<file path="src/rtl/mips_pkg.sv">
// Shared definitions for the HI/LO multiply/divide unit.
// Latency: n/a (types and constants only).
// Backpressure: n/a.
package mips_pkg;

    // Operand/result width; the datapath only supports 32.
    localparam int MIPS_XLEN = 32;

    // Operation encodings presented on the op port.
    typedef enum logic [1:0] {
        OP_MULT  = 2'b00,
        OP_MULTU = 2'b01,
        OP_DIV   = 2'b10,
        OP_DIVU  = 2'b11
    } op_e;

    // Sequencer states: idle, one iteration per RUN cycle, result write-back.
    typedef enum logic [1:0] {
        ST_IDLE = 2'b00,
        ST_RUN  = 2'b01,
        ST_FIN  = 2'b10
    } state_e;

endpackage

</file>
<file path="src/rtl/mips_muldiv.sv">
// Iterative MULT/MULTU/DIV/DIVU unit owning the HI/LO registers (divider built only with MIPS_MULDIV_DIV_EN).
// Latency: start accepted at edge E0, HI/LO written and done pulsed at E33 (34 edges total).
// Backpressure: start only accepted while idle; start and MTHI/MTLO strobes are dropped while busy.
module mips_muldiv
    import mips_pkg::*;
#(
    parameter int XLEN = MIPS_XLEN
) (
    input  logic            clk,
    input  logic            reset,
    input  logic            start,
    input  logic [1:0]      op,
    input  logic [XLEN-1:0] rs_val,
    input  logic [XLEN-1:0] rt_val,
    input  logic            hi_we,
    input  logic            lo_we,
    input  logic [XLEN-1:0] wdata,
    output logic            busy,
    output logic            done,
    output logic [XLEN-1:0] hi,
    output logic [XLEN-1:0] lo
);

    localparam int CW = $clog2(XLEN);

    state_e              r_state;
    state_e              w_state_nxt;
    logic [CW-1:0]       r_cnt;
    logic [XLEN-1:0]     r_a;          // multiplicand or divisor magnitude
    logic [2*XLEN-1:0]   r_p;          // product accumulator or {remainder, dividend/quotient}
    logic                r_neg_res;    // operand signs differ: negate product / quotient

    logic                w_op_ok;
    logic                w_accept;
    logic                w_signed;
    logic                w_rs_neg;
    logic                w_rt_neg;
    logic [XLEN-1:0]     w_rs_mag;
    logic [XLEN-1:0]     w_rt_mag;
    logic [XLEN:0]       w_mul_sum;
    logic [2*XLEN-1:0]   w_mul_nxt;
    logic [2*XLEN-1:0]   w_prod;
    logic [XLEN-1:0]     w_hi_res;
    logic [XLEN-1:0]     w_lo_res;

`ifdef MIPS_MULDIV_DIV_EN
    logic                r_is_div;
    logic                r_neg_rem;    // remainder takes the dividend's sign
    logic                r_dz;         // divisor was zero
    logic [XLEN:0]       w_div_sh;
    logic                w_div_ge;
    logic [XLEN-1:0]     w_div_rem;
    logic [2*XLEN-1:0]   w_div_nxt;
    logic [XLEN-1:0]     w_quo;
    logic [XLEN-1:0]     w_rem;

    assign w_op_ok = 1'b1;
`else
    // Without the divider, divide ops are simply never accepted.
    assign w_op_ok = ~op[1];
`endif

    assign w_accept = start && (r_state == ST_IDLE) && w_op_ok;
    assign w_signed = (op == OP_MULT) || (op == OP_DIV);
    assign w_rs_neg = w_signed && rs_val[XLEN-1];
    assign w_rt_neg = w_signed && rt_val[XLEN-1];
    assign w_rs_mag = w_rs_neg ? -rs_val : rs_val;
    assign w_rt_mag = w_rt_neg ? -rt_val : rt_val;

    // Shift-add step: add multiplicand into the upper half when the current multiplier bit is set, then shift right.
    assign w_mul_sum = {1'b0, r_p[2*XLEN-1:XLEN]} + (r_p[0] ? {1'b0, r_a} : '0);
    assign w_mul_nxt = {w_mul_sum, r_p[XLEN-1:1]};
    assign w_prod    = r_neg_res ? -r_p : r_p;

`ifdef MIPS_MULDIV_DIV_EN
    // Restoring step: shift next dividend bit into the remainder, subtract divisor if it fits.
    assign w_div_sh  = r_p[2*XLEN-1:XLEN-1];
    assign w_div_ge  = (w_div_sh >= {1'b0, r_a});
    assign w_div_rem = w_div_ge ? (w_div_sh[XLEN-1:0] - r_a) : w_div_sh[XLEN-1:0];
    assign w_div_nxt = {w_div_rem, r_p[XLEN-2:0], w_div_ge};
    assign w_quo     = r_p[XLEN-1:0];
    assign w_rem     = r_p[2*XLEN-1:XLEN];
`endif

    // Final sign fix-up of the iterated magnitudes into HI/LO values.
    always_comb begin
        w_hi_res = w_prod[2*XLEN-1:XLEN];
        w_lo_res = w_prod[XLEN-1:0];
`ifdef MIPS_MULDIV_DIV_EN
        if (r_is_div) begin
            // A zero divisor yields all-ones quotient and the dividend as remainder.
            w_lo_res = r_dz ? '1 : (r_neg_res ? -w_quo : w_quo);
            w_hi_res = r_neg_rem ? -w_rem : w_rem;
        end
`endif
    end

    // State register and iteration counter.
    always_ff @(posedge clk) begin
        if (reset) begin
            r_state <= ST_IDLE;
            r_cnt   <= '0;
        end else begin
            r_state <= w_state_nxt;
            if (w_accept)
                r_cnt <= '0;
            else if (r_state == ST_RUN)
                r_cnt <= r_cnt + 1'b1;
        end
    end

    // Next-state: leave RUN after the last of XLEN iterations; FIN always returns to IDLE.
    always_comb begin
        w_state_nxt = r_state;
        case (r_state)
            ST_IDLE: if (w_accept) w_state_nxt = ST_RUN;
            ST_RUN:  if (r_cnt == CW'(XLEN-1)) w_state_nxt = ST_FIN;
            ST_FIN:  w_state_nxt = ST_IDLE;
            default: w_state_nxt = ST_IDLE;
        endcase
    end

    // Busy covers both the iteration and the write-back cycle.
    always_comb begin
        busy = (r_state != ST_IDLE);
    end

    // Operand capture at accept, then one iteration per RUN cycle.
    always_ff @(posedge clk) begin
        if (reset) begin
            r_a       <= '0;
            r_p       <= '0;
            r_neg_res <= 1'b0;
`ifdef MIPS_MULDIV_DIV_EN
            r_is_div  <= 1'b0;
            r_neg_rem <= 1'b0;
            r_dz      <= 1'b0;
`endif
        end else if (w_accept) begin
            r_neg_res <= w_rs_neg ^ w_rt_neg;
`ifdef MIPS_MULDIV_DIV_EN
            r_is_div  <= op[1];
            r_neg_rem <= w_rs_neg;
            r_dz      <= (rt_val == '0);
            if (op[1]) begin
                r_a <= w_rt_mag;
                r_p <= {{XLEN{1'b0}}, w_rs_mag};
            end else begin
                r_a <= w_rs_mag;
                r_p <= {{XLEN{1'b0}}, w_rt_mag};
            end
`else
            r_a <= w_rs_mag;
            r_p <= {{XLEN{1'b0}}, w_rt_mag};
`endif
        end else if (r_state == ST_RUN) begin
`ifdef MIPS_MULDIV_DIV_EN
            r_p <= r_is_div ? w_div_nxt : w_mul_nxt;
`else
            r_p <= w_mul_nxt;
`endif
        end
    end

    // HI/LO: result write-back in FIN, MTHI/MTLO only while idle.
    always_ff @(posedge clk) begin
        if (reset) begin
            hi <= '0;
            lo <= '0;
        end else if (r_state == ST_FIN) begin
            hi <= w_hi_res;
            lo <= w_lo_res;
        end else if (r_state == ST_IDLE) begin
            if (hi_we) hi <= wdata;
            if (lo_we) lo <= wdata;
        end
    end

    // One-cycle completion pulse following the write-back edge.
    always_ff @(posedge clk) begin
        if (reset)
            done <= 1'b0;
        else
            done <= (r_state == ST_FIN);
    end

endmodule

</file>
<file path="config.mk">
export PLATFORM = ihp-sg13g2
export DESIGN_NAME = mips_muldiv
export DESIGN_NICKNAME = d
export VERILOG_FILES = /design/src/rtl/mips_pkg.sv /design/src/rtl/mips_muldiv.sv
export SDC_FILE = /design/constraint.sdc
export NUM_CORES = 1
export LEC_CHECK = 0
export BUFFER_PORTS_ARGS = -buffer_cell sg13g2_buf_2
export CAP_MARGIN = 30
export CORE_ASPECT_RATIO = 1.75
export CORE_MARGIN = 25
export CORE_UTILIZATION = 25
export CTS_CLUSTER_DIAMETER = 120
export CTS_CLUSTER_SIZE = 5
export DETAILED_ROUTE_END_ITERATION = 6
export PLACE_DENSITY = 0.49
export SLEW_MARGIN = 10
export SYNTH_ARGS = -nofsm -noshare
export SYNTH_HDL_FRONTEND = slang
export SYNTH_SLANG_ARGS = --single-unit
</file>
<file path="constraint.sdc">
create_clock -name clk -period 3.1 [get_ports clk]
set_input_delay 0.31 -clock clk [delete_from_list [all_inputs] [get_ports clk]]
set_output_delay 0.31 -clock clk [all_outputs]
set_load 0.01 [all_outputs]
</file>
== Word level (Yosys, flattened, before mapping) ==
Index checks and enable logic that the tools add are counted.

* Flip-flop bits (word level): 169
* Output and inout port bits: 66
* Word-level logic and storage cells: 53

* $add $sub $neg: 5
* Equality and inequality tests: 6
* Muxes and demuxes: 15
* Bitwise gates (word level): 2
* Reductions and logical operators: 16

{| class="wikitable"
|+ Operator list
! kind !! number
|-
| $mux 32 || 11
|-
| $mux 64 || 1
|-
| $neg 32->32 || 2
|-
| $neg 64->64 || 1
|-
| $add 32x32->33 || 1
|-
| $reduce_bool 2->1 || 5
|-
| $reduce_and 2->1 || 3
|-
| $add 5x1->5 const B || 1
|-
| $eq 5x5->1 const B || 1
|-
| $eq 2x2->1 const B || 2
|-
| $logic_and 1x1->1 || 4
|-
| $logic_not 2->1 || 2
|-
| $mux 2 || 2
|-
| $pmux 2 s2 || 1
|-
| $eq 2x1->1 const B || 1
|-
| $ne 2x1->1 const B || 1
|-
| $ne 2x2->1 const B || 1
|-
| $reduce_or 2->1 || 1
|-
| $logic_or 1x1->1 || 1
|-
| $not 1->1 || 1
|-
| $xor 1x1->1 || 1
|}

== Longest topological paths before layout ==
Gate-level depths: netlist (run 1).

* Depth in word-level cells: 5
* Gate-level depth with buffers: 18
* Depth with buffers taken out: 12

== Worst setup path before layout (run 1) ==
OpenSTA, ideal clock, no wires.

* Kind: input-to-reg
* Start point: input rs_val[1]
* End point: register r_a[30]
* Setup time: 0.124 ns
* Data arrival time: 2.331 ns
* Required time: 2.976 ns
* Slack: 0.645 ns
* Stages on the path: 18
* Path buffers: 6
* Path through: buf_1 or4_1 buf_1 or4_1 nor4_2 and4_1 buf_1 nand3_1 buf_1 or3_1 buf_1 nor3_1 nand3_1 buf_2 nor4_1 nor2_1 xnor2_1 a21oi_1

* Word-level cells in the longest chain between the ends: 2

{| class="wikitable"
|+ RTL lines
! item !! line !! RTL
|-
| start, declared || mips_muldiv.sv:13 || <nowiki>input logic [XLEN-1:0] rs_val,</nowiki>
|-
| $neg 32->32 || mips_muldiv.sv:67 || <nowiki>assign w_rs_mag = w_rs_neg ? -rs_val : rs_val;</nowiki>
|-
| $mux 32 || mips_muldiv.sv:67 ||
|-
| end signal, assigned || mips_muldiv.sv:153 || <nowiki>r_a <= w_rs_mag;</nowiki>
|-
| end, declared || mips_muldiv.sv:29 || <nowiki>logic [XLEN-1:0] r_a;</nowiki>
|}

No other way between the ends.
A chain may end at the register's enable or synchronous reset.

== Final worst setup path (run 1) ==
* Start point: register r_p[0]
* End point: register r_p[61]

* Word-level cells in the longest chain between the ends: 2

{| class="wikitable"
|+ RTL lines
! item !! line !! RTL
|-
| start, declared || mips_muldiv.sv:30 || <nowiki>logic [2*XLEN-1:0] r_p;</nowiki>
|-
| start signal, assigned || mips_muldiv.sv:154 || <nowiki>r_p <= {{XLEN{1'b0}}, w_rt_mag};</nowiki>
|-
| start signal, assigned || mips_muldiv.sv:160 || <nowiki>r_p <= w_mul_nxt;</nowiki>
|-
| $mux 32 || mips_muldiv.sv:71 || <nowiki>assign w_mul_sum = {1'b0, r_p[2*XLEN-1:XLEN]} + (r_p[0] ? {1'b0, r_a} : '0);</nowiki>
|-
| $add 32x32->33 || mips_muldiv.sv:71 ||
|}

No other way between the ends.

==> flow_summary.ini, run 1 <==
[run_status]
status = complete, but fails checks
failed_checks = max-fanout violations

[clock_network]
htreeDepth = 5
ctsResizeCount = 0
cts.sinks = 169
insertion_delay_ns = 0.30
holdBufCountCts = 0
root_buffer = buf_16
numCtsBuffers = 49
path_clk_slew_ns = 0.02
cts_buffer_depth = 3
cts_tree = done
postCtsSetupBuffers = 0

[finish]
drive_gt1_share_pct = 10.5
fillers = 6567
areaGrowthSynthToFinish_pct = 18.6
diodes = 0
final_nets = 2242
multi_input_area_mm2 = 0.0135
regArea_mm2 = 0.00828

[floorplan]
nWellTaps = 0
fp.dieW_um = 284
io-pin-count = 169
num_rows = 108
die_area_mm2 = 0.131
initial_core_util_pct = 25.2
core_area_mm2 = 0.0952
die_h_um = 460

[setup_path]
reg2regPathDepth = 18
cp.arrival_ns = 2.96
cp-end-kind = register
required_ns = 3.27
crit_type = reg2reg
worstReg2RegStart = r_p[0]
cp-startpoint = r_p[0]
crit_fanout = 8
reg2reg_slack_ns = 0.30
r2r_end = r_p[61]
crit_path_start_kind = register

[power_and_ir_drop]
switching_share_pct = 20.1
p_leak_nw = 4280
seq_power_share_pct = 44.6
ir_drop_mv = 4.98
power_switching_w = 0.00144
pwr-share-comb_pct = 10.6
pwr-share-clk_pct = 44.8
p_int_w = 0.00572
total_power_w = 0.00717
cellPowerDensity_mw_per_mm2 = 252

[grt]
grt_pass1_wl_um = 96200
track_usage_pct = 6.51
grt_pass1_vias = 12700
antenna_found_initial = 0
grt_max_degree = 17
gr-total-overflow = 0

[timing]
hold_viol = 0
tns_ns = 0
drv_fanout = 1
skew_ns = 0.0118
fmax_mhz = 358
post-route-min-period_ns = 2.80
maxSlewHeadroom_pct = 78.5
period_share_pct = 90.2
setup-violations-final = 0
slew_violations = 0
rsz0062_at_grt = false
tightest_slew_ns = 0.538

[detailed_routing]
routed_wl_um = 65200
ant_nets = 0
drc_errors = 0
vias = 12800
avgViaCountPerCell = 5.99
drt_iter0_drc = 702
dr.pass1.iters = 5
wire_per_inst_um = 30.4

[synth]
syn_area_per_cell_um2 = 13.2
yosys.area_share.simple_pct = 25.5
ys_types = 31
seq_area_frac_synth_pct = 34.5
synth_comb_area_leader = simple AND/OR/NAND/NOR gates
synth_area_leaders = dfrbpq_1 35%, xnor2_1 7.9%, nor2_1 7.2%
muxShareOfSynthArea_pct = 5.67
syn_inst = 1821
synth-seq-cells = 169
netlist_area_mm2 = 0.0240
synth_top_area_share_pct = 34.5
yosysWarnings = 1
synth-compound-area-share_pct = 14.0
synth_xor_xnor_area_share_pct = 11.0
synth_top_area_cell = dfrbpq_1

[min_path]
holdPathStages = 2
hold_path_end = lo[11]
min_from = reset
hold_path.class = in2reg

[place]
place.gp.congestion = 0.545
dpl.hpwl_um = 54600
port_buffers = 168

[flow_run]
maxCapViolCount = 0
## final cells by class
cell class	instances	share of cell area (%)
clock buffers	49	7.81
clock inverters	9	0.172
inverters	92	1.76
multi-input cells	1328	47.3
flip-flops and latches	169	29.1
tie cells	169	4.31
repair buffers	330	9.51
## cells in the mapped netlist (all sizes together)
library cell and instances:
nor3 91, a21o 15, mux2 75, nand2 181, and4 2, nor4 17, a21oi 109, or4 14
nor2b 16, tiehi 1, dfrbpq 169, and3 6, or2 32, nand3b 9, o21ai 143, a22oi 68
nor2 237, and2 18, inv 92, nand4 13, nand2b 31, nand3 49, xor2 50, xnor2 131
or3 11, buf 231, a221oi 10
## worst max-delay path, cell delays in order (launching register included)
cell and delay (ns):
dfrbpq_1 0.30, buf_1 0.21, buf_1 0.20, buf_1 0.18
buf_1 0.19, buf_1 0.20, buf_1 0.19, nand3_1 0.11
nand2b_1 0.08, nor2_1 0.06, inv_1 0.07, a21o_1 0.10
nor3_1 0.05, a221oi_1 0.20, a21o_1 0.12, nand3_1 0.14
xnor2_1 0.11, nand2_1 0.07, a21oi_1 0.08
## power by group through the flow
| stage | sequential, W | combinational [W] | clock [W] |
|---|---|---|---|
| 6_report | 0.00320 | 0.000763 | 0.00321 |
| 3_3_place_gp | 0.00322 | 0.000760 | 0 |
| 3_5_place_dp | 0.00322 | 0.000764 | 0 |
| 5_1_grt | 0.00321 | 0.000853 | 0.00336 |
| 2_1_floorplan | 0.00316 | 0.000551 | 0 |
| 4_1_cts | 0.00320 | 0.000769 | 0.00325 |
## cells by family (layout without fill, tap and decap cells)
logic type,after synthesis,after routing
mux,75,75
other cells,1,169
flops,169,169
simple gates,727,727
compound gates,345,345
buf+inv,323,480
xor+xnor,181,181
## flip-flops by register name, indices dropped and copies added (netlist names)
name,cells
lo,32
r_a,32
hi,32
r_p,64
done,1
r_state,2
r_neg_res,1
r_cnt,5
## per-layer routing
| layer | GRT usage, % | wire length, µm | vias to the layer above |
|---|---|---|---|
| Metal2 | 17.0 | 35900 | 5931 |
| Metal1 | - | - | 6597 |
| Metal5 | 0 | 7 | - |
| Metal4 | 0.589 | 2810 | 4 |
| Metal3 | 9.26 | 26400 | 312 |
## through the flow
step | worst slack (ns) | util (%) | instance area (µm²) | hold slack (ns) | std cells
after global routing | 0.0735 | 29.9 | 28500 | 0.138 | 2146
after floorplan | 0.645 | - | 25200 | 0.285 | 1989
after detailed placement | 0.338 | 27.5 | 26200 | 0.312 | 2088
final | 0.303 | 29.9 | 28500 | 0.174 | 2146
after global placement | 0.394 | 27.5 | 26200 | 0.310 | 2088
after CTS | 0.349 | 29.9 | 28500 | 0.144 | 2146
## placed cells by master, fill, tap and decap left out, drive strengths merged, types with 15 or more instances in the layout
master  synthesis  routed
nor2b          16      16
buf           231     379
o21ai         143     143
or2            32      32
a21o           15      15
nor4           17      17
nand2         181     181
inv            92     101
mux2           75      75
xor2           50      50
xnor2         131     131
dfrbpq        169     169
a21oi         109     109
a22oi          68      68
nand3          49      49
and2           18      18
nor3           91      91
nor2          237     237
nand2b         31      31
tiehi           1     169
## worst max-delay path by stage
stage / endpoint / slack [ns] / cells after the start
2_1_floorplan: r_a[30] / 0.65 / 18
3_5_place_dp: r_p[63] / 0.34 / 18
5_1_grt: r_p[61] / 0.07 / 18
6_report: r_p[61] / 0.30 / 18
3_3_place_gp: r_p[63] / 0.39 / 18
4_1_cts: r_p[61] / 0.35 / 18
Note: power is estimated with default switching activity, not from simulation.
==> run 2: changes to the inputs <==
- CELL_PAD_IN_SITES_DETAIL_PLACEMENT: default -> 0
- CELL_PAD_IN_SITES_GLOBAL_PLACEMENT: default -> 2
- PLACE_DENSITY: 0.49 -> 0.67
==> flow_summary.ini, run 2 (synthesized netlist as in run 1, its figures left out) <==
[power_and_ir_drop]
p_leak_nw = 4260
pwr-share-comb_pct = 10.7
switching_share_pct = 20.0
total_power_w = 0.00716
cellPowerDensity_mw_per_mm2 = 251
ir_drop_mv = 4.39
seq_power_share_pct = 44.7
p_int_w = 0.00572
pwr-share-clk_pct = 44.6
power_switching_w = 0.00144

[timing]
slew_violations = 0
drv_fanout = 1
skew_ns = 0.0245
period_share_pct = 88.8
maxSlewHeadroom_pct = 81.5
fmax_mhz = 363
tightest_slew_ns = 0.464
post-route-min-period_ns = 2.75
tns_ns = 0
hold_viol = 0
rsz0062_at_grt = false
setup-violations-final = 0

[detailed_routing]
dr.pass1.iters = 5
drc_errors = 0
routed_wl_um = 69600
wl_metal2_um = 38400
wl_metal3_um = 28900
wire_per_inst_um = 32.4
drt_iter0_drc = 734
avgViaCountPerCell = 5.96
ant_nets = 0
vias = 12800
wl_metal4_um = 2310

[finish]
largest_reg_flops = 64
areaGrowthSynthToFinish_pct = 18.7
diodes = 0
regArea_mm2 = 0.00828
fillers = 6645
drive_gt1_share_pct = 10.5
multi_input_area_mm2 = 0.0135
final_nets = 2247
final_cell_mix = 237 x nor2_1, 181 x nand2_1, 171 x buf_2
final_common_cell = nor2_1
top_register = r_p

[floorplan]
die_area_mm2 = 0.131
fp.dieW_um = 284
io-pin-count = 169
nWellTaps = 0
initial_core_util_pct = 25.2
num_rows = 108
core_area_mm2 = 0.0952
die_h_um = 460

[clock_network]
htreeDepth = 5
numCtsBuffers = 49
insertion_delay_ns = 0.31
path_clk_slew_ns = 0.02
cts.sinks = 169
postCtsSetupBuffers = 0
cts_tree = done
root_buffer = buf_16
holdBufCountCts = 0
cts_buffer_depth = 3
ctsResizeCount = 0

[setup_path]
critPathSlowestCell = dfrbpq_1
crit_path_start_kind = register
cp.buffers_inverters = 7
cp-end-kind = register
critPathTopFamily = buffers and inverters
cp.arrival_ns = 2.92
required_ns = 3.27
crit_fanout = 8
crit_type = reg2reg
slowest_delay_ns = 0.19
worstPathCellList = buf_1, buf_1, buf_1, buf_1, buf_1, buf_1, nand2_1, xor2_1, nor2_1, inv_1, a21o_1, nor3_1, a221oi_1, a21o_1, nand3_1, a21oi_1, or3_1, a21oi_1
crit_top_cell = buf_1

[grt]
gr-total-overflow = 0
grt_pass1_vias = 12900
track_usage_pct = 6.92
grt_pass1_wl_um = 100000
grt_max_degree = 17
antenna_found_initial = 0

[run_status]
status = complete, but fails checks
failed_checks = max-fanout violations

[place]
place.gp.congestion = 0.532
dpl.hpwl_um = 58600
port_buffers = 168

[min_path]
hold_path.class = in2reg

[flow_run]
maxCapViolCount = 0
run 2: cell types whose count changed in the layout (fill, tap and decap cells not counted):
cell   delta
buf_1     +5
buf_2     -1
buf_4     +1
run 2: cell type report:
type,count,area share [%]
Timing Repair Buffer,335,9.65
Sequential cell,169,29.1
Inverter,92,1.76
Tie cell,169,4.30
Multi-Input combinational cell,1328,47.3
Clock inverter,9,0.172
Clock buffer,49,7.80
run 2: path summary, 6_finish.rpt:
kind	start	to	slack, ns	depth (start not counted)
max	r_p[0]	r_p[63]	0.35	18
min	rs_val[0]	r_a[0]	0.24	3
min reg2reg	r_a[8]	r_a[8]	0.33	2
max reg2reg	r_p[0]	r_p[63]	0.35	18
run 2: metal layers:
layer / vias to the layer above / part of all wire (%) / track usage, %
Metal5: - / 0.0029 / 0
Metal4: 2 / 3.3 / 0.108
Metal1: 6616 / - / -
Metal2: 5926 / 55 / 18.1
Metal3: 276 / 42 / 10.2
run 2: worst min-delay path: cells and delay by family:
kind            cells  cell delay, ns
compound gates      1            0.05
buf+inv             1            0.09
simple gates        1            0.04
run 2: power groups by stage:
stage | clock network, W | registers, W | logic [W]
4_1_cts | 0.00324 | 0.00321 | 0.000771
5_1_grt | 0.00334 | 0.00322 | 0.000855
2_1_floorplan | 0 | 0.00316 | 0.000551
3_3_place_gp | 0 | 0.00322 | 0.000766
3_5_place_dp | 0 | 0.00323 | 0.000767
6_report | 0.00320 | 0.00320 | 0.000765
run 2: per-stage QoR:
| step | setup WS (ns) | hold WS (ns) | utilization (%) | cell area [µm²] | instances |
|---|---|---|---|---|---|
| final | 0.347 | 0.240 | 29.9 | 28500 | 2151 |
| after floorplan | 0.645 | 0.285 | - | 25200 | 1989 |
| after global routing | 0.122 | 0.203 | 29.9 | 28500 | 2151 |
| after detailed placement | 0.350 | 0.324 | 27.5 | 26200 | 2093 |
| after CTS | 0.337 | 0.178 | 29.9 | 28500 | 2151 |
| after global placement | 0.390 | 0.321 | 27.5 | 26200 | 2093 |
==> run 3: changes to the inputs <==
- ABC_AREA: default -> 1
- PLACE_DENSITY: 0.67 -> 0.69
==> flow_summary.ini, run 3 <==
[power_and_ir_drop]
pwr-share-clk_pct = 44.0
ir_drop_mv = 15.1
pwr-share-comb_pct = 11.7
power_switching_w = 0.00151
p_leak_nw = 3510
seq_power_share_pct = 44.3
cellPowerDensity_mw_per_mm2 = 261
p_int_w = 0.00577
switching_share_pct = 20.7

[run_status]
status = complete, but fails checks
failed_checks = max-fanout violations, negative setup slack

[floorplan]
fp.dieW_um = 269
nWellTaps = 0
die_area_mm2 = 0.116
io-pin-count = 169
core_area_mm2 = 0.0824
initial_core_util_pct = 25.4
die_h_um = 433
num_rows = 100

[timing]
skew_ns = 0.00697
post-route-min-period_ns = 3.16
slew_violations = 0
hold_viol = 0
maxSlewHeadroom_pct = 85.5
fmax_mhz = 316
setup_ws_ns = -0.0645
rsz0062_at_grt = true
period_share_pct = 102
tightest_slew_ns = 0.364
setup-violations-final = 12
drv_fanout = 1

[place]
port_buffers = 168
place.gp.congestion = 0.546
dpl.hpwl_um = 52300
dpl_cell_area_mm2 = 0.0247

[finish]
diodes = 0
largest_reg_flops = 64
final_cell_mix = 305 x buf_1, 279 x nand2_1, 245 x o21ai_1
fillers = 5639
design_area_mm2 = 0.0279
final_common_cell = buf_1
drive_gt1_share_pct = 13.4
final_nets = 2339
areaGrowthSynthToFinish_pct = 33.2
top_register = r_p
final_util_pct = 33.8

[synth]
synthFlopType = dfrbpq_1
netlist_area_mm2 = 0.0209
synth-compound-area-share_pct = 20.1
synth-seq-cells = 169
syn_area_per_cell_um2 = 12.9
synth_common_cells = 281 x nand2_1, 245 x o21ai_1, 174 x a21oi_1
synth_area_leaders = dfrbpq_1 40%, o21ai_1 11%, nand2_1 9.7%
muxShareOfSynthArea_pct = 0
synth_xor_xnor_area_share_pct = 8.53
synth_top_area_share_pct = 39.5
yosys.cell_count.top_type = nand2_1
yosysWarnings = 1
seq_area_frac_synth_pct = 39.5
ys_types = 33
synth_top_area_cell = dfrbpq_1
synth_comb_area_leader = simple AND/OR/NAND/NOR gates
yosys.area_share.simple_pct = 24.2
syn_inst = 1618

[setup_path]
critPathSlowestCell = dfrbpq_2
required_ns = 3.28
crit_type = reg2reg
cp-startpoint = r_p[0]
worstReg2RegStart = r_p[0]
cp-end-kind = register
crit_fanout = 3
cp.arrival_ns = 3.34
reg2regPathDepth = 35
r2r_end = hi[25]
endpoint = hi[25]
crit_top_cell = nor2_2
crit_path_start_kind = register
reg2reg_slack_ns = -0.06
slowest_delay_ns = 0.18

[detailed_routing]
drc_errors = 0
vias = 12300
routed_wl_um = 63000
dr.pass1.iters = 5
ant_nets = 0
avgViaCountPerCell = 5.46
drt_iter0_drc = 658
wire_per_inst_um = 28.1

[flow_run]
maxCapViolCount = 0

[clock_network]
cts_tree = done
path_clk_slew_ns = 0.02
cts_buffer_depth = 3
numCtsBuffers = 49
htreeDepth = 5
cts.sinks = 169
holdBufCountCts = 0
root_buffer = buf_16
insertion_delay_ns = 0.30

[grt]
gr-total-overflow = 0
grt_pass1_vias = 12500
track_usage_pct = 7.13
grt_pass1_wl_um = 92600
grt_max_degree = 17
antenna_found_initial = 0

[min_path]
hold_path.class = in2reg
-- run 3: cells by family after synthesis --
| logic type | after synthesis |
|---|---|
| AOI/OAI and AO/OA | 455 |
| xor gates and xnor gates | 123 |
| buffers and inverters | 250 |
| DFF | 169 |
| other | 1 |
| and+or+nand+nor | 620 |
-- run 3: critical path, delay by kind of cell (launching register included) --
| family | cells | cell delay, ns |
|---|---|---|
| simple gates | 27 | 2.24 |
| compound gates | 2 | 0.12 |
| xor+xnor | 1 | 0.10 |
| flops | 1 | 0.18 |
| buf+inv | 5 | 0.39 |
-- run 3: timing repair --
item,4_1_cts,5_1_grt
setup buffers,109,8
resized for setup,3,48
pin swaps,13,28
endpoints found under the setup margin,27,68
-- run 3: metal layers --
metal	up-vias	global-route usage, %	wire [µm]
Metal1	6545	-	-
Metal2	5475	18.2	34500
Metal3	231	10.7	26700
Metal4	2	0.343	1780
Metal5	-	0	47
-- run 3: metrics by stage --
stage	setup slack, ns	hold WS (ns)	power (W)	setup TNS (ns)	cells
floorplan	-0.0277	0.268	0.00370	-0.0277	1786
global placement	-0.285	0.292	0.00403	-3.70	2100
detailed placement	-0.283	0.297	0.00404	-4.59	2100
CTS	-0.0852	0.186	0.00731	-1.34	2266
global route	-0.400	0.189	0.00753	-11.12	2243
finish	-0.0645	0.221	0.00727	-0.392	2243
-- run 3: layout make-up --
class                   instances  area, µm²  area share, %
repair buffers                494       4030           14.5
clock buffers                  49       2220           7.97
inverters                     155        849           3.05
tie cells                     169       1230           4.40
flip-flops and latches        169       8280           29.7
multi-input cells            1198      11200           40.2
clock inverters                 9       49.0          0.176
-- run 3: how the worst min path moves through the flow --
stage | from | to | depth (start not counted)
after floorplan | r_a[1] | r_a[1] | 2
after global placement | r_cnt[4] | r_state[1] | 2
after detailed placement | r_cnt[4] | r_state[1] | 2
after CTS | rs_val[17] | r_a[17] | 3
after global routing | rs_val[17] | r_a[17] | 3
final | rt_val[31] | r_p[31] | 3
-- run 3: power groups by stage --
| stage | Combinational (W) | Clock (W) | Sequential, W |
|---|---|---|---|
| finish | 0.000855 | 0.00320 | 0.00322 |
| global route | 0.000964 | 0.00333 | 0.00324 |
| CTS | 0.000855 | 0.00323 | 0.00322 |
| detailed placement | 0.000794 | 0 | 0.00324 |
| global placement | 0.000791 | 0 | 0.00324 |
| floorplan | 0.000481 | 0 | 0.00322 |
